The PDK used here is IHP SG13G2 with a modified .lib file: the timing, capacitance and power values were changed, while the .lef, .gds and wire RC files are unchanged. All results below are for the modified .lib, and differ from what the original PDK gives.

## src/rtl/ram_dump_tx_pkg.sv

```systemverilog
// Shared definitions for the RAM dump transmitter: FSM state encoding and
// the default frame header byte, reused by host-side decoders and benches.
package ram_dump_tx_pkg;

    typedef logic [2:0] dump_state_t;

    localparam dump_state_t StIdle = 3'd0;
    localparam dump_state_t StHdr  = 3'd1;
    localparam dump_state_t StRd   = 3'd2;
    localparam dump_state_t StRdw  = 3'd3;
    localparam dump_state_t StSend = 3'd4;
    localparam dump_state_t StCks  = 3'd5;
    localparam dump_state_t StFin  = 3'd6;

    localparam logic [7:0] HdrByteDefault = 8'hA5;

endpackage

```

## src/rtl/ram_dump_tx_if.sv

```systemverilog
// RAM read port and UART TX byte port bundled for the dump transmitter.
// master = the dumper, slave = RAM mux / uart_mgr side.
interface ram_dump_tx_if #(
    parameter int unsigned XLEN         = 32,
    parameter int unsigned RAM_ADDR_LEN = 14
);

    logic                    ram_rd_en;
    logic [RAM_ADDR_LEN-1:0] ram_addr;
    logic [XLEN-1:0]         ram_rd_data;
    logic                    uart_wr_en;
    logic [7:0]              uart_wr_data;
    logic                    uart_wr_ready;

    modport master (
        output ram_rd_en,
        output ram_addr,
        input  ram_rd_data,
        output uart_wr_en,
        output uart_wr_data,
        input  uart_wr_ready
    );

    modport slave (
        input  ram_rd_en,
        input  ram_addr,
        output ram_rd_data,
        input  uart_wr_en,
        input  uart_wr_data,
        output uart_wr_ready
    );

endinterface

```

## src/rtl/ram_dump_tx_word_serializer.sv

```systemverilog
// Splits a 32-bit word into 4 bytes, LSB first, and keeps the running
// 8-bit checksum of every data byte sent since the last clear.
module ram_dump_tx_word_serializer (
    input  logic        clk,
    input  logic        rstb,
    input  logic        clr,
    input  logic        load,
    input  logic [31:0] word,
    input  logic        advance,
    output logic [7:0]  tx_byte,
    output logic        last,
    output logic [7:0]  cksum
);

    logic [31:0] shift_q;
    logic [1:0]  byte_idx_q;
    logic [7:0]  cksum_q;

    // Clear at dump start, load per word, shift and accumulate per sent byte
    always_ff @(posedge clk) begin
        if (!rstb) begin
            shift_q    <= '0;
            byte_idx_q <= '0;
            cksum_q    <= '0;
        end else if (clr) begin
            shift_q    <= '0;
            byte_idx_q <= '0;
            cksum_q    <= '0;
        end else if (load) begin
            shift_q    <= word;
            byte_idx_q <= '0;
        end else if (advance) begin
            shift_q    <= {8'h00, shift_q[31:8]};
            cksum_q    <= cksum_q + shift_q[7:0];
            byte_idx_q <= byte_idx_q + 2'd1;
        end
    end

    assign tx_byte = shift_q[7:0];
    assign last    = (byte_idx_q == 2'd3);
    assign cksum   = cksum_q;

endmodule

```

## src/rtl/ram_dump_tx.sv

```systemverilog
// Reads a range of RAM words and streams them to the UART TX byte port as
// a frame: header, 4 little-endian bytes per word, optional checksum.
module ram_dump_tx
    import ram_dump_tx_pkg::*;
#(
    parameter int unsigned XLEN         = 32,
    parameter int unsigned RAM_ADDR_LEN = 14,
    parameter logic [7:0]  HDR_BYTE     = HdrByteDefault,
    parameter bit          SEND_CKSUM   = 1'b1
) (
    input  logic                  clk,
    input  logic                  rstb,
    input  logic                  start,
    input  logic                  abort,
    input  logic [RAM_ADDR_LEN-1:0] start_addr,
    input  logic [RAM_ADDR_LEN:0] word_cnt,
    output logic                  busy,
    output logic                  done,
    ram_dump_tx_if.master         bus
);

    dump_state_t state_q, state_d, end_state;

    logic [RAM_ADDR_LEN-1:0] addr_q, addr_d;
    logic [RAM_ADDR_LEN-1:0] ram_addr_q;
    logic [RAM_ADDR_LEN:0]   remaining_q, remaining_d;
    logic                    gap_q;
    logic                    tx_state;
    logic                    xfer;
    logic                    start_ok;
    logic                    ser_load;
    logic                    ser_advance;
    logic                    ser_last;
    logic [7:0]              ser_byte;
    logic [7:0]              ser_cksum;
    logic [XLEN-1:0]         rd_word;

    assign end_state = SEND_CKSUM ? StCks : StFin;

    // gap_q forces one idle cycle after every transfer to suit the
    // registered ready on the uart_mgr side
    assign tx_state       = (state_q == StHdr) || (state_q == StSend) || (state_q == StCks);
    assign bus.uart_wr_en = tx_state && !gap_q;
    assign xfer           = bus.uart_wr_en && bus.uart_wr_ready;

    assign start_ok    = (state_q == StIdle) && start && !abort;
    assign ser_load    = (state_q == StRdw);
    assign ser_advance = (state_q == StSend) && xfer;

    assign busy = (state_q != StIdle) && (state_q != StFin);
    assign done = (state_q == StFin);

    // Address is driven live during RD and otherwise holds the last read address
    assign bus.ram_rd_en = (state_q == StRd);
    assign bus.ram_addr  = bus.ram_rd_en ? addr_q : ram_addr_q;
    assign rd_word       = bus.ram_rd_data;

    ram_dump_tx_word_serializer u_ser (
        .clk     (clk),
        .rstb    (rstb),
        .clr     (start_ok),
        .load    (ser_load),
        .word    (rd_word),
        .advance (ser_advance),
        .tx_byte (ser_byte),
        .last    (ser_last),
        .cksum   (ser_cksum)
    );

    // Byte presented to the UART depends on which part of the frame is active
    always_comb begin
        bus.uart_wr_data = 8'h00;
        case (state_q)
            StHdr:   bus.uart_wr_data = HDR_BYTE;
            StSend:  bus.uart_wr_data = ser_byte;
            StCks:   bus.uart_wr_data = ser_cksum;
            default: bus.uart_wr_data = 8'h00;
        endcase
    end

    // Frame sequencing; abort overrides any other transition, including completion
    always_comb begin
        state_d     = state_q;
        addr_d      = addr_q;
        remaining_d = remaining_q;
        case (state_q)
            StIdle: begin
                if (start_ok) begin
                    addr_d      = start_addr;
                    remaining_d = word_cnt;
                    state_d     = StHdr;
                end
            end
            StHdr: begin
                if (xfer) begin
                    state_d = (remaining_q != '0) ? StRd : end_state;
                end
            end
            StRd:  state_d = StRdw;
            StRdw: state_d = StSend;
            StSend: begin
                if (xfer && ser_last) begin
                    addr_d      = addr_q + RAM_ADDR_LEN'(1);
                    remaining_d = remaining_q - (RAM_ADDR_LEN + 1)'(1);
                    state_d     = (remaining_d != '0) ? StRd : end_state;
                end
            end
            StCks: begin
                if (xfer) begin
                    state_d = StFin;
                end
            end
            StFin:   state_d = StIdle;
            default: state_d = StIdle;
        endcase
        if (abort && (state_q != StIdle)) begin
            state_d = StIdle;
        end
    end

    // State, counters and handshake gap register
    always_ff @(posedge clk) begin
        if (!rstb) begin
            state_q     <= StIdle;
            addr_q      <= '0;
            remaining_q <= '0;
            ram_addr_q  <= '0;
            gap_q       <= 1'b0;
        end else begin
            state_q     <= state_d;
            addr_q      <= addr_d;
            remaining_q <= remaining_d;
            gap_q       <= xfer;
            if (state_q == StRd) begin
                ram_addr_q <= addr_q;
            end
        end
    end

endmodule

```

## src/flat_wrapper.sv

```systemverilog
// flat-port wrapper written by rule: the top's interface ports become plain ports
module ram_dump_tx_flat import ram_dump_tx_pkg::*;
#(
    parameter int unsigned XLEN         = 32,
    parameter int unsigned RAM_ADDR_LEN = 14,
    parameter logic [7:0]  HDR_BYTE     = HdrByteDefault,
    parameter bit          SEND_CKSUM   = 1'b1
)
  (clk, rstb, start, abort, start_addr, word_cnt, busy, done, bus_ram_rd_en, bus_ram_addr, bus_ram_rd_data, bus_uart_wr_en, bus_uart_wr_data, bus_uart_wr_ready);
  ram_dump_tx_if #(.XLEN(XLEN), .RAM_ADDR_LEN(RAM_ADDR_LEN)) bus_i ();
  input  logic clk;
  input  logic rstb;
  input  logic start;
  input  logic abort;
  input  logic [RAM_ADDR_LEN-1:0] start_addr;
  input  logic [RAM_ADDR_LEN:0] word_cnt;
  output logic busy;
  output logic done;
  output wire logic [$bits(bus_i.ram_rd_en)-1:0] bus_ram_rd_en;
  output wire logic [$bits(bus_i.ram_addr)-1:0] bus_ram_addr;
  input wire logic [$bits(bus_i.ram_rd_data)-1:0] bus_ram_rd_data;
  output wire logic [$bits(bus_i.uart_wr_en)-1:0] bus_uart_wr_en;
  output wire logic [$bits(bus_i.uart_wr_data)-1:0] bus_uart_wr_data;
  input wire logic [$bits(bus_i.uart_wr_ready)-1:0] bus_uart_wr_ready;
  assign bus_ram_rd_en = bus_i.ram_rd_en;
  assign bus_ram_addr = bus_i.ram_addr;
  assign bus_i.ram_rd_data = bus_ram_rd_data;
  assign bus_uart_wr_en = bus_i.uart_wr_en;
  assign bus_uart_wr_data = bus_i.uart_wr_data;
  assign bus_i.uart_wr_ready = bus_uart_wr_ready;
  ram_dump_tx #(.XLEN(XLEN), .RAM_ADDR_LEN(RAM_ADDR_LEN), .HDR_BYTE(HDR_BYTE), .SEND_CKSUM(SEND_CKSUM)) u_core (.clk(clk), .rstb(rstb), .start(start), .abort(abort), .start_addr(start_addr), .word_cnt(word_cnt), .busy(busy), .done(done), .bus(bus_i));
endmodule
```

## config.mk

```make
export PLATFORM = ihp-sg13g2
export DESIGN_NAME = ram_dump_tx_flat
export DESIGN_NICKNAME = d
export VERILOG_FILES = /design/src/rtl/ram_dump_tx_pkg.sv /design/src/rtl/ram_dump_tx_if.sv /design/src/rtl/ram_dump_tx_word_serializer.sv /design/src/rtl/ram_dump_tx.sv /design/src/flat_wrapper.sv
export SDC_FILE = /design/constraint.sdc
export NUM_CORES = 1
export LEC_CHECK = 0
export BUFFER_PORTS_ARGS = -buffer_cell sg13g2_buf_2
export CAP_MARGIN = 20
export CORE_MARGIN = 22
export CORE_UTILIZATION = 58
export DETAILED_ROUTE_END_ITERATION = 16
export LIB_FILES = /design/modified/sg13g2_stdcell_typ_1p20V_25C.lib
export PLACE_DENSITY = 0.88
export SLEW_MARGIN = 10
export SYNTH_ARGS = -nofsm -noshare
export SYNTH_HDL_FRONTEND = slang
export SYNTH_SLANG_ARGS = --single-unit
```

## constraint.sdc

```tcl
create_clock -name clk -period 1.9 [get_ports clk]
set_clock_uncertainty 0.2 [all_clocks]
set_input_delay 0.19 -clock clk [delete_from_list [all_inputs] [get_ports clk]]
set_output_delay 0.19 -clock clk [all_outputs]
set_load 0.1 [all_outputs]
```

## ihp-sg13g2_excerpts/config.mk

```make
# Excerpt of ihp-sg13g2/config.mk
# A value set with ?= is a default, which the design's own settings replace.
export DONT_USE_CELLS += \
sg13g2_lgcp_1 \
sg13g2_sighold \
sg13g2_slgcp_1 \
sg13g2_dfrbp_2
export CORE_MARGIN ?= 17.5
export PLACE_DENSITY ?= 0.65
export MIN_ROUTING_LAYER    ?= Metal2
export MAX_ROUTING_LAYER    ?= Metal5
```

## ihp-sg13g2_excerpts/tech.lef

```lef
# Excerpt of ihp-sg13g2/lef/sg13g2_tech.lef
LAYER Metal2
  TYPE ROUTING ;
  DIRECTION VERTICAL ;
  PITCH 0.48 ;
  WIDTH 0.20 ;
END Metal2
LAYER Metal3
  TYPE ROUTING ;
  DIRECTION HORIZONTAL ;
  PITCH 0.42 ;
  WIDTH 0.20 ;
END Metal3
LAYER Metal4
  TYPE ROUTING ;
  DIRECTION VERTICAL ;
  PITCH 0.48 ;
  WIDTH 0.20 ;
END Metal4
LAYER Metal5
  TYPE ROUTING ;
  DIRECTION HORIZONTAL ;
  PITCH 0.42 ;
  WIDTH 0.20 ;
END Metal5
# Excerpt of ihp-sg13g2/lef/sg13g2_stdcell.lef
SITE CoreSite
  CLASS CORE ;
  SIZE 0.48 BY 3.78 ;
END CoreSite
```

## ihp-sg13g2_excerpts/setRC.tcl

```tcl
# Excerpt of ihp-sg13g2/setRC.tcl
# Resistance in kohm and capacitance in pF, per um of wire. Final timing uses extracted values instead.
set_layer_rc -layer Metal2 -resistance 2.53519E-03 -capacitance 1.69121E-04
set_layer_rc -layer Metal3 -resistance 1.54329E-03 -capacitance 1.82832E-04
set_layer_rc -layer Metal4 -resistance 6.31424E-04 -capacitance 1.66454E-04
set_layer_rc -layer Metal5 -resistance 6.84051E-04 -capacitance 8.57431E-05
set_wire_rc -signal -resistance 2.07259E-03 -capacitance 1.73072E-04
set_wire_rc -clock -resistance 2.48603E-03 -capacitance 1.44812E-04
```

## ihp-sg13g2_excerpts/modified/cells.lib

```liberty
/* modified .lib: these are not the original PDK's values */
/* Excerpt of the modified library that the flow read. It holds, for a selection of cell families,
   the type with the most total area after synthesis of the first run. It also covers part of the
   worst setup path after layout of the first run. Delay tables are given for some arcs of that
   path, cut to the rows and columns near its slews and loads. The other tables are samples, cut to
   their first index points. Other cells, attributes and tables are omitted. */
/* /design/modified/sg13g2_stdcell_typ_1p20V_25C.lib (modified) */
library (sg13g2_stdcell_typ_1p20V_25C) {
  delay_model : table_lookup;
  capacitive_load_unit (1,pf);
  leakage_power_unit : "1pW";
  time_unit : "1ns";
  voltage_unit : "1V";
  input_threshold_pct_fall : 50;
  input_threshold_pct_rise : 50;
  nom_voltage : 1.2;
  output_threshold_pct_fall : 50;
  output_threshold_pct_rise : 50;
  slew_lower_threshold_pct_fall : 20;
  slew_lower_threshold_pct_rise : 20;
  slew_upper_threshold_pct_fall : 80;
  slew_upper_threshold_pct_rise : 80;
  power_lut_template (POWER_7x7ds1) {
    variable_1 : input_transition_time;
    variable_2 : total_output_net_capacitance;
  }
  lu_table_template (TIMING_DELAY_7x7ds1) {
    variable_1 : input_net_transition;
    variable_2 : total_output_net_capacitance;
  }
  power_lut_template (passive_POWER_7x1ds1) {
    variable_1 : input_transition_time;
  }
  cell (sg13g2_a221oi_1) {
    area : 14.5152;
    cell_leakage_power : 292.034;
    pin (Y) {
      direction : "output";
      function : "!((A1*A2)+(B1*B2)+C1)";
      timing () {
        related_pin : "A1";
        timing_sense : negative_unate;
        timing_type : combinational;
        cell_rise (TIMING_DELAY_7x7ds1) {
          index_1 ("0.0186, 0.0966, 0.174");
          index_2 ("0.001, 0.0234");
          values ( \
            "0.0897036, 0.258174", \
            "0.113515, 0.283752", \
            "0.130041, 0.303033" \
          );
        }
      }
      internal_power () {
        related_pin : "C1";
        rise_power (POWER_7x7ds1) {
          index_1 ("0.0186, 0.0966");
          index_2 ("0.001, 0.0234");
          values ( \
            "0.0020488, 0.00222058", \
            "0.00197003, 0.0020892" \
          );
        }
      }
    }
    pin (A1) {
      direction : "input";
      capacitance : 0.00261056;
    }
    pin (A2) {
      direction : "input";
      capacitance : 0.00264217;
    }
    pin (B1) {
      direction : "input";
      capacitance : 0.00257359;
    }
    pin (B2) {
      direction : "input";
      capacitance : 0.00265812;
    }
    pin (C1) {
      direction : "input";
      capacitance : 0.00251319;
    }
  }
  cell (sg13g2_and2_1) {
    area : 9.072;
    cell_leakage_power : 184.397;
    pin (X) {
      direction : "output";
      function : "(A*B)";
      timing () {
        related_pin : "A";
        timing_sense : positive_unate;
        timing_type : combinational;
        cell_rise (TIMING_DELAY_7x7ds1) {
          index_1 ("0.0186, 0.0966, 0.174");
          index_2 ("0.001, 0.0234, 0.039");
          values ( \
            "0.0576788, 0.117521, 0.155543", \
            "0.0856839, 0.146373, 0.184329", \
            "0.104062, 0.16547, 0.203622" \
          );
        }
      }
    }
    pin (A) {
      direction : "input";
      capacitance : 0.00236458;
    }
    pin (B) {
      direction : "input";
      capacitance : 0.00235859;
    }
  }
  cell (sg13g2_buf_1) {
    area : 7.2576;
    cell_leakage_power : 176.507;
    pin (X) {
      direction : "output";
      function : "A";
    }
    pin (A) {
      direction : "input";
      capacitance : 0.00194652;
    }
  }
  cell (sg13g2_buf_2) {
    area : 9.072;
    pin (X) {
      direction : "output";
      function : "A";
      timing () {
        related_pin : "A";
        timing_sense : positive_unate;
        timing_type : combinational;
        cell_fall (TIMING_DELAY_7x7ds1) {
          index_1 ("0.0186, 0.0966, 0.174, 0.3294");
          index_2 ("0.001, 0.0468, 0.078, 0.1296");
          values ( \
            "0.0518905, 0.104183, 0.13405, 0.182907", \
            "0.0827294, 0.136127, 0.166066, 0.214894", \
            "0.103005, 0.158021, 0.188091, 0.236909", \
            "0.131609, 0.190669, 0.22069, 0.269453" \
          );
        }
      }
    }
    pin (A) {
      direction : "input";
      capacitance : 0.00225256;
    }
  }
  cell (sg13g2_dfrbpq_1) {
    area : 48.9888;
    cell_leakage_power : 490.095;
    pin (Q) {
      direction : "output";
      function : "IQ";
      timing () {
        related_pin : "CLK";
        timing_sense : non_unate;
        timing_type : rising_edge;
        cell_fall (TIMING_DELAY_7x7ds1) {
          index_1 ("0.0186, 0.0966, 0.174");
          index_2 ("0.001, 0.0234, 0.039");
          values ( \
            "0.202113, 0.273945, 0.319288", \
            "0.251381, 0.323377, 0.3689", \
            "0.284502, 0.35646, 0.401933" \
          );
        }
      }
    }
    pin (CLK) {
      direction : "input";
      capacitance : 0.00213265;
      internal_power () {
        rise_power (passive_POWER_7x1ds1) {
          index_1 ("0.0186, 0.0966, 0.174");
          values ( \
            "0.0106049, 0.0102341, 0.0102594" \
          );
        }
      }
    }
    pin (D) {
      direction : "input";
      capacitance : 0.00109311;
    }
    pin (RESET_B) {
      direction : "input";
      capacitance : 0.00391673;
    }
    ff (IQ,IQN) {
      clear : "RESET_B'";
      clocked_on : "CLK";
      next_state : "D";
    }
  }
  cell (sg13g2_inv_1) {
    area : 5.4432;
    cell_leakage_power : 74.3438;
    pin (Y) {
      direction : "output";
      function : "!(A)";
      timing () {
        related_pin : "A";
        timing_sense : negative_unate;
        timing_type : combinational;
        cell_rise (TIMING_DELAY_7x7ds1) {
          index_1 ("0.0186, 0.0966");
          index_2 ("0.001, 0.0234");
          values ( \
            "0.0289962, 0.119705", \
            "0.0561651, 0.179604" \
          );
        }
      }
    }
    pin (A) {
      direction : "input";
      capacitance : 0.00246601;
    }
  }
  cell (sg13g2_mux2_1) {
    area : 18.144;
    cell_leakage_power : 514.849;
    pin (X) {
      direction : "output";
      function : "(!S*A0)+(S*A1)";
      timing () {
        related_pin : "A0";
        timing_sense : positive_unate;
        timing_type : combinational;
        cell_rise (TIMING_DELAY_7x7ds1) {
          index_1 ("0.0186, 0.0966");
          index_2 ("0.001, 0.0234");
          values ( \
            "0.0715415, 0.135491", \
            "0.103701, 0.167952" \
          );
        }
      }
    }
    pin (A0) {
      direction : "input";
      capacitance : 0.00308641;
    }
    pin (A1) {
      direction : "input";
      capacitance : 0.00320192;
    }
    pin (S) {
      direction : "input";
      capacitance : 0.00560584;
    }
  }
  cell (sg13g2_nand2_1) {
    area : 7.2576;
    cell_leakage_power : 128.368;
    pin (Y) {
      direction : "output";
      function : "!(A*B)";
    }
    pin (A) {
      direction : "input";
      capacitance : 0.00265506;
    }
    pin (B) {
      direction : "input";
      capacitance : 0.00273987;
    }
  }
  cell (sg13g2_nand2_2) {
    area : 10.8864;
    pin (Y) {
      direction : "output";
      function : "!(A*B)";
      timing () {
        related_pin : "A";
        timing_sense : negative_unate;
        timing_type : combinational;
        cell_fall (TIMING_DELAY_7x7ds1) {
          index_1 ("0.0186, 0.0966");
          index_2 ("0.001, 0.0468, 0.078");
          values ( \
            "0.0341436, 0.158039, 0.239832", \
            "0.059857, 0.208959, 0.291745" \
          );
        }
      }
    }
    pin (A) {
      direction : "input";
      capacitance : 0.00514429;
    }
    pin (B) {
      direction : "input";
      capacitance : 0.00525608;
    }
  }
  cell (sg13g2_nor2_1) {
    area : 7.2576;
    cell_leakage_power : 117.751;
    pin (Y) {
      direction : "output";
      function : "!(A+B)";
      internal_power () {
        related_pin : "B";
        rise_power (POWER_7x7ds1) {
          index_1 ("0.0186, 0.0966, 0.174");
          index_2 ("0.001, 0.0234, 0.039");
          values ( \
            "0.00188939, 0.00224278, 0.0022449", \
            "0.00181883, 0.00202853, 0.00205858", \
            "0.00194916, 0.00200982, 0.00202593" \
          );
        }
      }
    }
    pin (A) {
      direction : "input";
      capacitance : 0.00258458;
    }
    pin (B) {
      direction : "input";
      capacitance : 0.0024812;
    }
  }
  cell (sg13g2_nor2_2) {
    area : 10.8864;
    pin (Y) {
      direction : "output";
      function : "!(A+B)";
      timing () {
        related_pin : "B";
        timing_sense : negative_unate;
        timing_type : combinational;
        cell_rise (TIMING_DELAY_7x7ds1) {
          index_1 ("0.0186, 0.0966");
          index_2 ("0.001, 0.0234, 0.039");
          values ( \
            "0.0307503, 0.098324, 0.143525", \
            "0.0510691, 0.13191, 0.178126" \
          );
        }
      }
    }
    pin (A) {
      direction : "input";
      capacitance : 0.00493282;
    }
    pin (B) {
      direction : "input";
      capacitance : 0.00476367;
    }
  }
  cell (sg13g2_o21ai_1) {
    area : 9.072;
    cell_leakage_power : 229.218;
    pin (Y) {
      direction : "output";
      function : "!((A1+A2)*B1)";
      timing () {
        related_pin : "A1";
        timing_sense : negative_unate;
        timing_type : combinational;
        cell_rise (TIMING_DELAY_7x7ds1) {
          index_1 ("0.0186, 0.0966");
          index_2 ("0.001, 0.0234");
          values ( \
            "0.0728572, 0.243753", \
            "0.10393, 0.279075" \
          );
        }
      }
    }
    pin (A1) {
      direction : "input";
      capacitance : 0.00374242;
    }
    pin (A2) {
      direction : "input";
      capacitance : 0.00370807;
    }
    pin (B1) {
      direction : "input";
      capacitance : 0.00356269;
    }
  }
  cell (sg13g2_or2_1) {
    area : 9.072;
    cell_leakage_power : 217.152;
    pin (X) {
      direction : "output";
      function : "(A+B)";
      timing () {
        related_pin : "A";
        timing_sense : positive_unate;
        timing_type : combinational;
        cell_rise (TIMING_DELAY_7x7ds1) {
          index_1 ("0.0186, 0.0966, 0.174");
          index_2 ("0.001, 0.0234");
          values ( \
            "0.0755314, 0.163937", \
            "0.125331, 0.214438", \
            "0.157446, 0.247718" \
          );
        }
      }
    }
    pin (A) {
      direction : "input";
      capacitance : 0.00219719;
    }
    pin (B) {
      direction : "input";
      capacitance : 0.00204444;
    }
  }
  cell (sg13g2_tiehi) {
    area : 7.2576;
    cell_leakage_power : 57.4854;
    pin (L_HI) {
      direction : "output";
      function : "1";
    }
  }
  cell (sg13g2_xnor2_1) {
    area : 14.5152;
    cell_leakage_power : 278.517;
    pin (Y) {
      direction : "output";
      function : "!(A^B)";
      timing () {
        related_pin : "A";
        timing_sense : non_unate;
        timing_type : combinational;
        cell_rise (TIMING_DELAY_7x7ds1) {
          index_1 ("0.0186, 0.0966, 0.174");
          index_2 ("0.001, 0.0234, 0.039");
          values ( \
            "0.069083, 0.236747, 0.350961", \
            "0.104061, 0.2776, 0.392276", \
            "0.12579, 0.312886, 0.428553" \
          );
        }
      }
    }
    pin (A) {
      direction : "input";
      capacitance : 0.00511583;
    }
    pin (B) {
      direction : "input";
      capacitance : 0.00463036;
    }
  }
}
```

The following results are with the modified .lib, not the original.
Cells and area after synthesis of the first run, for the excerpt's cell types
Instances and area: dfrbpq_1 (count 89, area 4360.0 um2); nor2_1 (count 79, area 573.4 um2); a221oi_1 (count 38, area 551.6 um2); o21ai_1 (count 60, area 544.3 um2); and2_1 (count 49, area 444.5 um2); nand2_1 (count 51, area 370.1 um2); buf_1 (count 50, area 362.9 um2); mux2_1 (count 17, area 308.4 um2); xnor2_1 (count 8, area 116.1 um2); inv_1 (count 20, area 108.9 um2); buf_2 (count 9, area 81.6 um2); or2_1 (count 7, area 63.5 um2); nand2_2 (count 2, area 21.8 um2); tiehi (count 1, area 7.3 um2); types not in the excerpt (18) (count 167, area 1696.0 um2); all cells (count 647, area 9610.5 um2).

Worst setup path after layout of the first run, arc by arc
Extracted parasitics: loads include the wires, and delays are computed at the effective capacitance, not at the whole load.

Path type: reg-to-output. Launch clock arrival: 0.2563 ns.

Arc by arc: dfrbpq_1 (timing arc CLK -> Q, transitions rise -> fall, wire delay to the input 0.0000 ns, slew at the input 0.0256 ns, fanout 2, output load 0.0052 pF, arc delay 0.2199 ns, output arrival 0.4762 ns); buf_1 (timing arc A -> X, transitions fall -> fall, wire delay to the input 0.0000 ns, slew at the input 0.0335 ns, fanout 7, output load 0.0279 pF, arc delay 0.1058 ns, output arrival 0.5820 ns); buf_2 (timing arc A -> X, transitions fall -> fall, wire delay to the input 0.0001 ns, slew at the input 0.0784 ns, fanout 8, output load 0.0350 pF, arc delay 0.1145 ns, output arrival 0.6966 ns); nor2_2 (timing arc B -> Y, transitions fall -> rise, wire delay to the input 0.0007 ns, slew at the input 0.0566 ns, fanout 3, output load 0.0175 pF, arc delay 0.0951 ns, output arrival 0.7925 ns); nand2_2 (timing arc A -> Y, transitions rise -> fall, wire delay to the input 0.0002 ns, slew at the input 0.0908 ns, fanout 3, output load 0.0233 pF, arc delay 0.1292 ns, output arrival 0.9219 ns); buf_2 (timing arc A -> X, transitions fall -> fall, wire delay to the input 0.0008 ns, slew at the input 0.1126 ns, fanout 8, output load 0.0540 pF, arc delay 0.1469 ns, output arrival 1.0696 ns); o21ai_1 (timing arc A1 -> Y, transitions fall -> rise, wire delay to the input 0.0004 ns, slew at the input 0.0784 ns, fanout 2, output load 0.0060 pF, arc delay 0.1357 ns, output arrival 1.2057 ns); buf_2 (timing arc A -> X, transitions rise -> rise, wire delay to the input 0.0000 ns, slew at the input 0.1118 ns, fanout 1, output load 0.1038 pF, arc delay 0.2105 ns, output arrival 1.4162 ns).

Data arrival time: 1.4185 ns. Required time: 1.5100 ns. Path slack: 0.0915 ns.

The following results are with the modified .lib, not the original.
==> results of run 1 <==
## cell usage in the layout (no fill, tap or decap)
cell type        n
or3_1            3
nand2b_1         7
nand4_1          3
dfrbpq_1        89
nor4_2           1
nor2b_1          8
buf_8           17
nor3_1          40
nand3_1         23
nand2_1         49
nor3_2           1
buf_2          103
and4_1           2
buf_1           71
a21o_1           9
inv_1           20
xnor2_1          8
a21oi_1         41
o21ai_1         60
a22oi_1         11
nand2_2          4
and2_1          49
mux2_1          17
nand3b_1         7
xor2_1           3
and3_1           3
buf_4            5
nor2_1          78
or2_1            7
a221oi_1        38
nor4_1           2
nor2_2           1
tiehi           89
dlygate4sd3_1   47
## final timing paths
check,from,end,slack [ns],cells after the start
min reg2reg,u_core.addr_q[9],u_core.addr_q[9],0.16,2
max reg2reg,u_core.state_q[0],u_core.u_ser.shift_q[21],0.10,8
max,u_core.state_q[2],bus_ram_addr[12],0.09,7
min,start_addr[7],u_core.addr_q[7],0.02,4
## where the power goes
group	switching [mW]	total, mW	internal (mW)
logic	0.267	0.395	0.128
clock network	0.416	0.850	0.434
registers	0.0267	2.52	2.50
## through the flow
stage          hold slack, ns  worst slack [ns]
6_report               0.0183            0.0915
5_1_grt                0.0115           0.00227
4_1_cts               0.00102            0.0179
3_5_place_dp            0.151             0.164
3_3_place_gp            0.146             0.209
2_1_floorplan           0.103           -0.0741
## per-layer routing
| metal | global-route usage | wire length [µm] | vias to the layer above |
|---|---|---|---|
| Metal5 | 0 | 0 | - |
| Metal4 | 0.00343 | 1230 | 2 |
| Metal3 | 0.137 | 8780 | 254 |
| Metal2 | 0.290 | 12400 | 2476 |
| Metal1 | - | - | 2767 |
## logic make-up after synthesis
group           share of synthesized area
other cells                      0.000755
simple gates                        0.257
mux                                0.0321
compound gates                      0.177
flops                               0.454
buf+inv                            0.0631
xor+xnor                           0.0166
## layout make-up
class	instances	share of cell area
clock buffers	24	0.0366
inverters	20	0.00874
multi-input cells	475	0.373
flip-flops and latches	89	0.350
tie cells	89	0.0519
repair buffers	219	0.179
## flip-flops by register name, summed over array words and instances, names as in the netlist
| name | flops |
|---|---|
| u_core.addr_q | 14 |
| u_core.gap_q | 1 |
| u_core.ram_addr_q | 14 |
| u_core.remaining_q | 15 |
| u_core.state_q | 3 |
| u_core.u_ser.byte_idx_q | 2 |
| u_core.u_ser.cksum | 8 |
| u_core.u_ser.shift_q | 32 |
## repair_timing
item / 4_1_cts / 5_1_grt
hold buffers: 46 / 1
endpoints found under the setup margin: 10 / 20
gates resized for setup: 1 / 8
cloned: 0 / 0
hold endpoints to repair: 45 / 1
setup buffers: 1 / 1
pin swaps: 0 / 1
## tightest hold or removal path, stage by stage
cell	delay [ns]
buf_2	0.05
a21o_1	0.09
a22oi_1	0.06
nor2_1	0.03
==> run_results.csv, run 1 <==
group,metric,value,unit
critical_path,worstSetupEndpointType,"primary output",
placed_design,placed_cells,843,
sta,setup_viol,0,
critical_path,worst_setup_path_start_kind,"flip-flop",
synth,synth_area,0.00961,mm²
pwr,p_leak,373,nW
sta,grt_setup_unrepaired,"no",
clock_network,h-tree-depth,4,
route,vias_per_cell,6.00,
clock_network,cts_sinks,89,
finish,regArea,0.00436,mm²
route,drc,0,
route,first_pass_iters,5,
die,design.core.area,0.0160,mm²
route,post_drt_wl_per_cell,24.4,µm
finish,final_nets,977,
critical_path,crit_top_cell,"buf_2",
global_route,antenna_found_initial,0,
synth,ys_ff_latch,89,
clock_network,cts_tree,"done",
synth,synthFlopType,"dfrbpq_1",
sta,fanout_violations,1,
finish,layout.cells.non_filler,916,
run_status,status,"complete, but fails checks",
die,nWellTaps,0,
sta,fmax,0.553,GHz
finish,fin_util,0.776,
global_route,grt_pass1_wl,34800,µm
synth,synth.area.top_cells,"dfrbpq_1 45%, nor2_1 6.0%, a221oi_1 5.7%, o21ai_1 5.7%, and2_1 4.6%",
sta,fin_crit,1.81,ns
die,initial_core_util,0.599,
clock_network,clkTransAtPathRegs,0.03,ns
clock_network,clock_latency,0.26,ns
pwr,finalPower,3.77,mW
critical_path,cp_num_buf_inv,4,
sta,max_slew_margin,0.887,
clock_network,numCtsBuffers,17,
critical_path,cp_slowest_cell,"dfrbpq_1",
sta,hold_viol,0,
die,die_y,173,µm
synth,yosys.area.top_type,"dfrbpq_1",
die,rows,33,
global_route,grt-ovfl-total,0,
synth,syn_inst,647,
synth,synth_seq_area_share,0.454,
synth,yosysTopAreaCellShare,0.454,
clock_network,clockRootBuffer,"buf_4",
synth,yosysWarnings,1,
placed_design,numPortBuffers,91,
critical_path,critPathMaxStageDelay,0.22,ns
global_route,grt_max_degree,17,
critical_path,setup.worst_path.class,"flip-flop to primary output",
sta,tightest_slew,0.283,ns
placed_design,placed_cell_area,0.0112,mm²
die,ios,92,
die,die-area,0.0298,mm²
finish,final_layout_size_suffix_gt1_frac,0.144,
sta,maxSlewViolCount,0,
placed_design,globalplace.congestion,0.529,
synth,synth_commonest_cells,"89 x dfrbpq_1, 79 x nor2_1, 60 x o21ai_1",
synth,synth_cell_types,32,
placed_design,place_hpwl,16600,µm
die,die_w,173,µm
critical_path,crit_required,1.51,ns
worst_hold_path,worstHoldPathType,"input pin to flip-flop",
finish,antennaDiodeCount,0,
finish,multi_input_area,0.00465,mm²
sta,finalSetupTns,0,ns
route,ant_nets,0,
critical_path,path_cells,"buf_1 > buf_2 > nor2_2 > nand2_2 > buf_2 > o21ai_1 > buf_2",
route,vias,5499,
synth,synth_area_per_cell,14.9,µm²
pwr,peakVddDrop,5.13,mV
run,cap_violations,0,
critical_path,crit_arrival,1.42,ns
run_status,violations,"fanout limit",
route,wl,22400,µm
clock_network,clockBufferDepth,2,
finish,final_cell_area,0.0125,mm²
global_route,grt_pass1_vias,5212,
finish,area_growth,29.6,%
finish,fill_cells,685,
sta,fin_crit_sh,0.952,
pwr,cellPowerDensity,303,mW/mm²
critical_path,path_max_fanout,8,
global_route,globalRouteTotalUtil,0.103,
critical_path,critical_path.top_delay_family,"buffers and inverters",
synth,yosysMostFrequentCell,"dfrbpq_1",
route,drtIter0Drc,509,
Power figures use the tool's default switching activity.
==> inputs of run 2 (changes only) <==
Settings changed: CELL_PAD_IN_SITES_DETAIL_PLACEMENT set to 2, CELL_PAD_IN_SITES_GLOBAL_PLACEMENT set to 2, CORE_UTILIZATION 58 to 37, PLACE_DENSITY 0.88 to 0.87.
The following results are with the modified .lib, not the original.
==> run_results.csv, run 2 (same netlist as run 1, synthesis figures left out) <==
group,metric,value,unit
critical_path,reg2reg_depth,9,
pwr,finalPower,4.31,mW
finish,mostFrequentLayoutCell,"buf_2",
critical_path,crit_required,1.76,ns
placed_design,dp_slack,0.0351,ns
finish,fill_cells,1627,
critical_path,regToRegSetupSlack,0.002,ns
pwr,p_int,3.45,mW
critical_path,worst_setup_path_start_kind,"flip-flop",
critical_path,worstSetupEndpointType,"flip-flop",
global_route,grt-ovfl-total,0,
critical_path,setup.worst_path.class,"flip-flop to flip-flop",
pwr,comb_power_share,0.098,
die,rows,42,
finish,layout.cells.non_filler,928,
finish,final_layout_size_suffix_gt1_frac,0.141,
sta,fin_crit_sh,0.999,
clock_network,cts_tree,"done",
clock_network,clockRootBuffer,"buf_8",
finish,regMostFlops,"u_core.u_ser.shift_q",
global_route,globalRouteTotalUtil,0.0889,
run_status,status,"complete, but fails checks",
critical_path,crit_arrival,1.76,ns
finish,final_nets,989,
sta,tightest_slew,0.256,ns
finish,multi_input_area,0.00465,mm²
route,post_drt_wl_per_cell,30.6,µm
run_status,violations,"fanout limit",
run,cap_violations,0,
finish,fin_util,0.503,
pwr,p_leak,927,nW
route,drtIter0Drc,346,
critical_path,r2r_start,"u_core.state_q[0]",
die,design.core.area,0.0255,mm²
pwr,p_seq_frac,0.587,
die,ios,92,
clock_network,clkTransAtPathRegs,0.02,ns
placed_design,placed_cells,847,
global_route,grt_pass1_vias,5898,
pwr,p_sw_frac,0.199,
sta,max_slew_margin,0.898,
placed_design,globalplace.congestion,0.525,
global_route,grt_pass1_wl,42800,µm
route,wl,28400,µm
sta,finalWorstSetupSlack,0.00188,ns
clock_network,clockBufferDepth,2,
die,initial_core_util,0.376,
finish,largest_register_ffs,32,
die,die_w,205,µm
clock_network,cts_sinks,89,
clock_network,h-tree-depth,4,
sta,maxSlewViolCount,0,
global_route,antenna_found_initial,0,
sta,hold_viol,0,
sta,setup_viol,0,
sta,fin_crit,1.90,ns
finish,reg_top3,"u_core.u_ser.shift_q (32), u_core.remaining_q (15)",
finish,antennaDiodeCount,0,
pwr,peakVddDrop,3.58,mV
critical_path,critPathLaunch,"u_core.state_q[0]",
die,die_y,205,µm
critical_path,path_max_fanout,6,
placed_design,numPortBuffers,91,
route,drc,0,
sta,fmax,0.527,GHz
pwr,cellPowerDensity,336,mW/mm²
route,ant_nets,0,
die,die-area,0.0421,mm²
critical_path,r2r_end,"u_core.addr_q[4]",
route,vias,5539,
die,nWellTaps,0,
pwr,power.switching,859,µW
clock_network,numCtsBuffers,17,
sta,fanout_violations,1,
finish,area_growth,33.5,%
worst_hold_path,whs_path_depth,3,
finish,regArea,0.00436,mm²
global_route,grt_max_degree,17,
finish,final_cell_mix,"105 x buf_2, 89 x dfrbpq_1, 89 x tiehi, 88 x buf_1, 77 x nor2_1",
clock_network,clock_latency,0.23,ns
route,first_pass_iters,4,
placed_design,place_hpwl,20400,µm
pwr,power_frac_clock,0.315,
critical_path,cp-endpoint,"u_core.addr_q[4]",
worst_hold_path,worstHoldPathType,"input pin to flip-flop",
route,vias_per_cell,5.97,
run 2: cell types whose count changed in the layout (fill, tap and decap cells not counted):
cell,before,now
buf_2,103,105
nand2_2,4,3
buf_16,0,16
dlygate4sd3_1,47,43
buf_4,5,2
nand2_1,49,50
nor2_1,78,77
buf_1,71,88
buf_8,17,1
nor2_2,1,2
run 2: final cells by class:
cell class                 count  share of cell area
tie                           89              0.0503
timing repair buffer         231               0.176
clock buffer                  24              0.0633
sequential                    89               0.340
multi-input combinational    475               0.362
inverter                      20             0.00848
run 2: critical path, cell delays in order (launching register included):
cell	delay, ns
dfrbpq_1	0.28
or2_1	0.18
nand3_1	0.18
o21ai_1	0.23
and2_1	0.18
buf_1	0.13
buf_2	0.12
o21ai_1	0.09
a22oi_1	0.09
nor2_1	0.05
run 2: power groups by stage:
stage	combinational [mW]	clock (mW)	sequential, mW
after floorplan	0.236	0	2.53
after global placement	0.335	0	2.54
after detailed placement	0.358	0	2.55
after CTS	0.399	1.38	2.53
after global routing	0.465	1.46	2.53
final	0.422	1.36	2.53
run 2: timing repair:
action,4_1_cts,5_1_grt
setup buffers,0,14
hold endpoints to repair,43,0
gates resized for setup,0,7
hold buffers,43,0
endpoints found under the setup margin,0,55
run 2: worst min-delay path by stage:
stage,from,to,slack [ns]
final,rstb,u_core.remaining_q[4],0.006
after global routing,start_addr[7],u_core.addr_q[7],0.01
after CTS,bus_ram_rd_data[18],u_core.u_ser.shift_q[18],0.0001
after detailed placement,u_core.addr_q[9],u_core.addr_q[9],0.16
after global placement,u_core.addr_q[10],u_core.addr_q[10],0.15
after floorplan,bus_ram_rd_data[24],u_core.u_ser.shift_q[24],0.10
run 2: layer usage:
metal / wire length, µm / GRT usage / share of wire / vias up
Metal5: 0 / 0 / 0 / -
Metal4: 1080 / 0.00358 / 0.038 / 0
Metal3: 10600 / 0.120 / 0.37 / 112
Metal2: 16700 / 0.248 / 0.59 / 2634
Metal1: - / - / - / 2793
run 2: stage by stage:
step | hold slack, ns | area, µm² | TNS (ns)
floorplan | 0.103 | 10300 | -0.296
global placement | 0.147 | 11200 | 0
detailed placement | 0.164 | 11200 | 0
CTS | 0.0000985 | 12700 | 0
global route | 0.0125 | 12800 | -1.17
finish | 0.00607 | 12800 | 0
==> inputs of run 3 (changes only) <==
Settings changed: SETUP_SLACK_MARGIN set to 0.5.
The following results are with the modified .lib, not the original.
==> run_results.csv, run 3 <==
group,metric,value,unit
clock_network,clockBufferDepth,2,
synth,yosysWarnings,1,
synth,synth_commonest_cells,"89 x dfrbpq_1, 79 x nor2_1, 60 x o21ai_1",
run_status,lastStage,"global routing (5_1_grt)",
synth,synth_seq_area_share,0.454,
global_route,grt_max_degree,17,
placed_design,dp_slack,-0.00669,ns
synth,syn_inst,647,
die,initial_core_util,0.376,
global_route,antenna_found_initial,0,
run_status,status,"aborted with a tool error",
synth,ys_ff_latch,89,
clock_network,numCtsBuffers,17,
sta,crit_endpoint,"u_core.remaining_q[11]$_SDFFE_PN0P_/D",
placed_design,globalplace.congestion,0.531,
clock_network,clockRootBuffer,"buf_8",
die,rows,42,
synth,synth_area,0.00961,mm²
run_status,error,"[ERROR DPL-0033] detailed placement checks failed during check placement.",
sta,worst-ep-kind,"register input",
die,die_w,205,µm
synth,synthFlopType,"dfrbpq_1",
synth,synth.area.top_cells,"dfrbpq_1 45%, nor2_1 6.0%, a221oi_1 5.7%, o21ai_1 5.7%, and2_1 4.6%",
die,die_y,205,µm
synth,yosysMostFrequentCell,"dfrbpq_1",
synth,yosysTopAreaCellShare,0.454,
die,ios,92,
synth,synth_area_per_cell,14.9,µm²
synth,yosys.area.top_type,"dfrbpq_1",
placed_design,numPortBuffers,91,
clock_network,cts_sinks,89,
synth,synth_cell_types,32,
placed_design,place_hpwl,20400,µm
clock_network,h-tree-depth,4,
==> run 3: cell counts after synthesis <==
Identical to the previous run, type by type.
==> run 3: cells by family after synthesis <==
kind of cell | Yosys count | synth area share
AOI/OAI and AO/OA | 159 | 0.177
xor gates and xnor gates | 11 | 0.0166
other | 1 | 0.000755
buffers and inverters | 82 | 0.0631
and+or+nand+nor | 288 | 0.257
muxes | 17 | 0.0321
DFF | 89 | 0.454
==> run 3: through the flow <==
stage / setup TNS [ns] / area (µm²) / cells
3_5_place_dp: -0.00669 / 11300 / 848
2_1_floorplan: -0.290 / 10800 / 735
3_3_place_gp: 0 / 11300 / 848
4_1_cts: 0 / 15200 / 1038
==> run 3: repair_timing <==
item,4_1_cts
endpoints found under the setup margin,110
endpoints found under the hold margin,38
pin swaps,71
setup buffers,120
gates resized for setup,234
hold buffers,38
==> inputs of run 4 (changes only) <==
Settings changed: CELL_PAD_IN_SITES_DETAIL_PLACEMENT 2 to unset, CELL_PAD_IN_SITES_GLOBAL_PLACEMENT 2 to unset, CORE_UTILIZATION 37 to 40, PLACE_DENSITY 0.87 to unset, PLACE_DENSITY_LB_ADDON set to 0.15, SETUP_SLACK_MARGIN 0.5 to unset.
The following results are with the modified .lib, not the original.
==> run_results.csv, run 4 (same netlist as run 1, synthesis figures left out) <==
group,metric,value,unit
critical_path,cp_num_buf_inv,5,
finish,final_layout_size_suffix_gt1_frac,0.136,
clock_network,numCtsBuffers,17,
sta,finalSetupTns,0,ns
die,die-area,0.0396,mm²
route,drc,0,
die,nWellTaps,0,
placed_design,place_hpwl,17000,µm
placed_design,placed_cell_area,0.0112,mm²
sta,fin_crit_sh,0.927,
sta,fin_crit,1.76,ns
sta,maxSlewViolCount,0,
critical_path,critPathMaxStageDelay,0.23,ns
critical_path,worst_setup_path_start_kind,"flip-flop",
worst_hold_path,worstHoldPathType,"input pin to flip-flop",
critical_path,cp_slowest_cell,"dfrbpq_1",
sta,grt_setup_unrepaired,"no",
die,rows,40,
placed_design,dp_slack,0.169,ns
die,design.core.area,0.0234,mm²
critical_path,worstSetupEndpointType,"primary output",
sta,max_slew_margin,0.875,
finish,final_cell_area,0.0128,mm²
run_status,status,"complete, but fails checks",
pwr,cellPowerDensity,331,mW/mm²
finish,reg_top3,"u_core.u_ser.shift_q (32), u_core.remaining_q (15)",
sta,finalWorstSetupSlack,0.138,ns
pwr,p_int,3.44,mW
critical_path,path_max_fanout,8,
clock_network,clock_latency,0.23,ns
global_route,antenna_found_initial,0,
sta,setup_viol,0,
route,ant_nets,0,
clock_network,cts_tree,"done",
route,drtIter0Drc,320,
finish,final_cell_mix,"103 x buf_2, 89 x dfrbpq_1, 89 x tiehi, 88 x buf_1, 78 x nor2_1",
pwr,peakVddDrop,7.23,mV
pwr,p_leak,806,nW
route,first_pass_iters,4,
critical_path,crit_top_cell,"buf_1",
finish,layout.cells.non_filler,926,
critical_path,crit_arrival,1.37,ns
die,die_w,199,µm
route,post_drt_wl_per_cell,23.5,µm
pwr,p_sw_frac,0.188,
clock_network,h-tree-depth,4,
pwr,power_frac_clock,0.314,
critical_path,crit_required,1.51,ns
global_route,grt-ovfl-total,0,
sta,fin_hold_ws,0.000574,ns
global_route,grt_pass1_wl,34000,µm
placed_design,numPortBuffers,91,
die,ios,92,
global_route,grt_pass1_vias,5367,
placed_design,placed_cells,851,
pwr,p_seq_frac,0.595,
finish,fin_util,0.548,
critical_path,path_cells,"buf_1 > buf_1 > buf_1 > buf_1 > nand2b_1 > a21oi_1 > buf_2",
critical_path,setup.worst_path.class,"flip-flop to primary output",
route,wl_metal4,535,µm
finish,largest_register_ffs,32,
route,vias_per_cell,5.67,
sta,hold_viol,0,
run,cap_violations,0,
clock_network,clockBufferDepth,2,
run_status,violations,"fanout limit",
clock_network,cts_sinks,89,
global_route,globalRouteTotalUtil,0.0740,
route,top_layer,"Metal4",
clock_network,clockRootBuffer,"buf_8",
sta,tightest_slew,0.314,ns
pwr,finalPower,4.24,mW
route,vias,5255,
die,die_y,199,µm
sta,fmax,0.568,GHz
finish,area_growth,33.4,%
route,metal2_length,11800,µm
clock_network,clkTransAtPathRegs,0.02,ns
finish,regMostFlops,"u_core.u_ser.shift_q",
sta,fanout_violations,1,
die,initial_core_util,0.411,
finish,final_nets,987,
route,wl,21700,µm
pwr,power.switching,798,µW
finish,antennaDiodeCount,0,
finish,mostFrequentLayoutCell,"buf_2",
pwr,comb_power_share,0.091,
route,metal3_length,9350,µm
global_route,grt_max_degree,17,
placed_design,globalplace.congestion,0.531,
critical_path,critical_path.top_delay_family,"buffers and inverters",
-- run 4: what timing repair did --
action,in CTS,in global routing
endpoints found under the hold margin,44,0
setup endpoints to repair,0,7
hold buffers,45,0
gates resized for setup,0,1
setup buffers,0,6
-- run 4: per-layer routing --
metal   vias up  global-route usage
Metal4        0             0.00158
Metal2     2358               0.189
Metal5        -                   0
Metal3      106               0.114
Metal1     2791                   -
-- run 4: path summary, 6_finish.rpt --
check / start / slack (ns) / end / cells past startpoint
worst max-delay path: u_core.state_q[0] / 0.14 / bus_uart_wr_data[6] / 7
worst min register to register: u_core.addr_q[9] / 0.16 / u_core.addr_q[9] / 2
worst max register to register: u_core.state_q[2] / 0.16 / u_core.remaining_q[0] / 9
worst min-delay path: bus_ram_rd_data[7] / 0.0006 / u_core.u_ser.shift_q[7] / 3
-- run 4: power by group through the flow --
stage	clock network, mW	registers [mW]	logic (mW)
floorplan	0	2.53	0.236
global placement	0	2.54	0.336
detailed placement	0	2.54	0.340
CTS	1.37	2.52	0.380
global route	1.44	2.53	0.430
finish	1.33	2.53	0.386
-- run 4: cell type report --
| class | count | area (µm²) |
|---|---|---|
| multi-input combinational | 475 | 4640 |
| sequential | 89 | 4360 |
| clock buffer | 24 | 813 |
| timing repair buffer | 229 | 2240 |
| inverter | 20 | 109 |
| tie | 89 | 646 |
| fill | 1303 | 10600 |
-- run 4: worst register-to-register path: stages (launching register included) --
cell and delay, ns:
dfrbpq_1 0.23, or2_1 0.14, nand3_1 0.10, buf_1 0.09, o21ai_1 0.17, and2_1 0.18, buf_1 0.13, buf_1 0.13
o21ai_1 0.07, a221oi_1 0.12
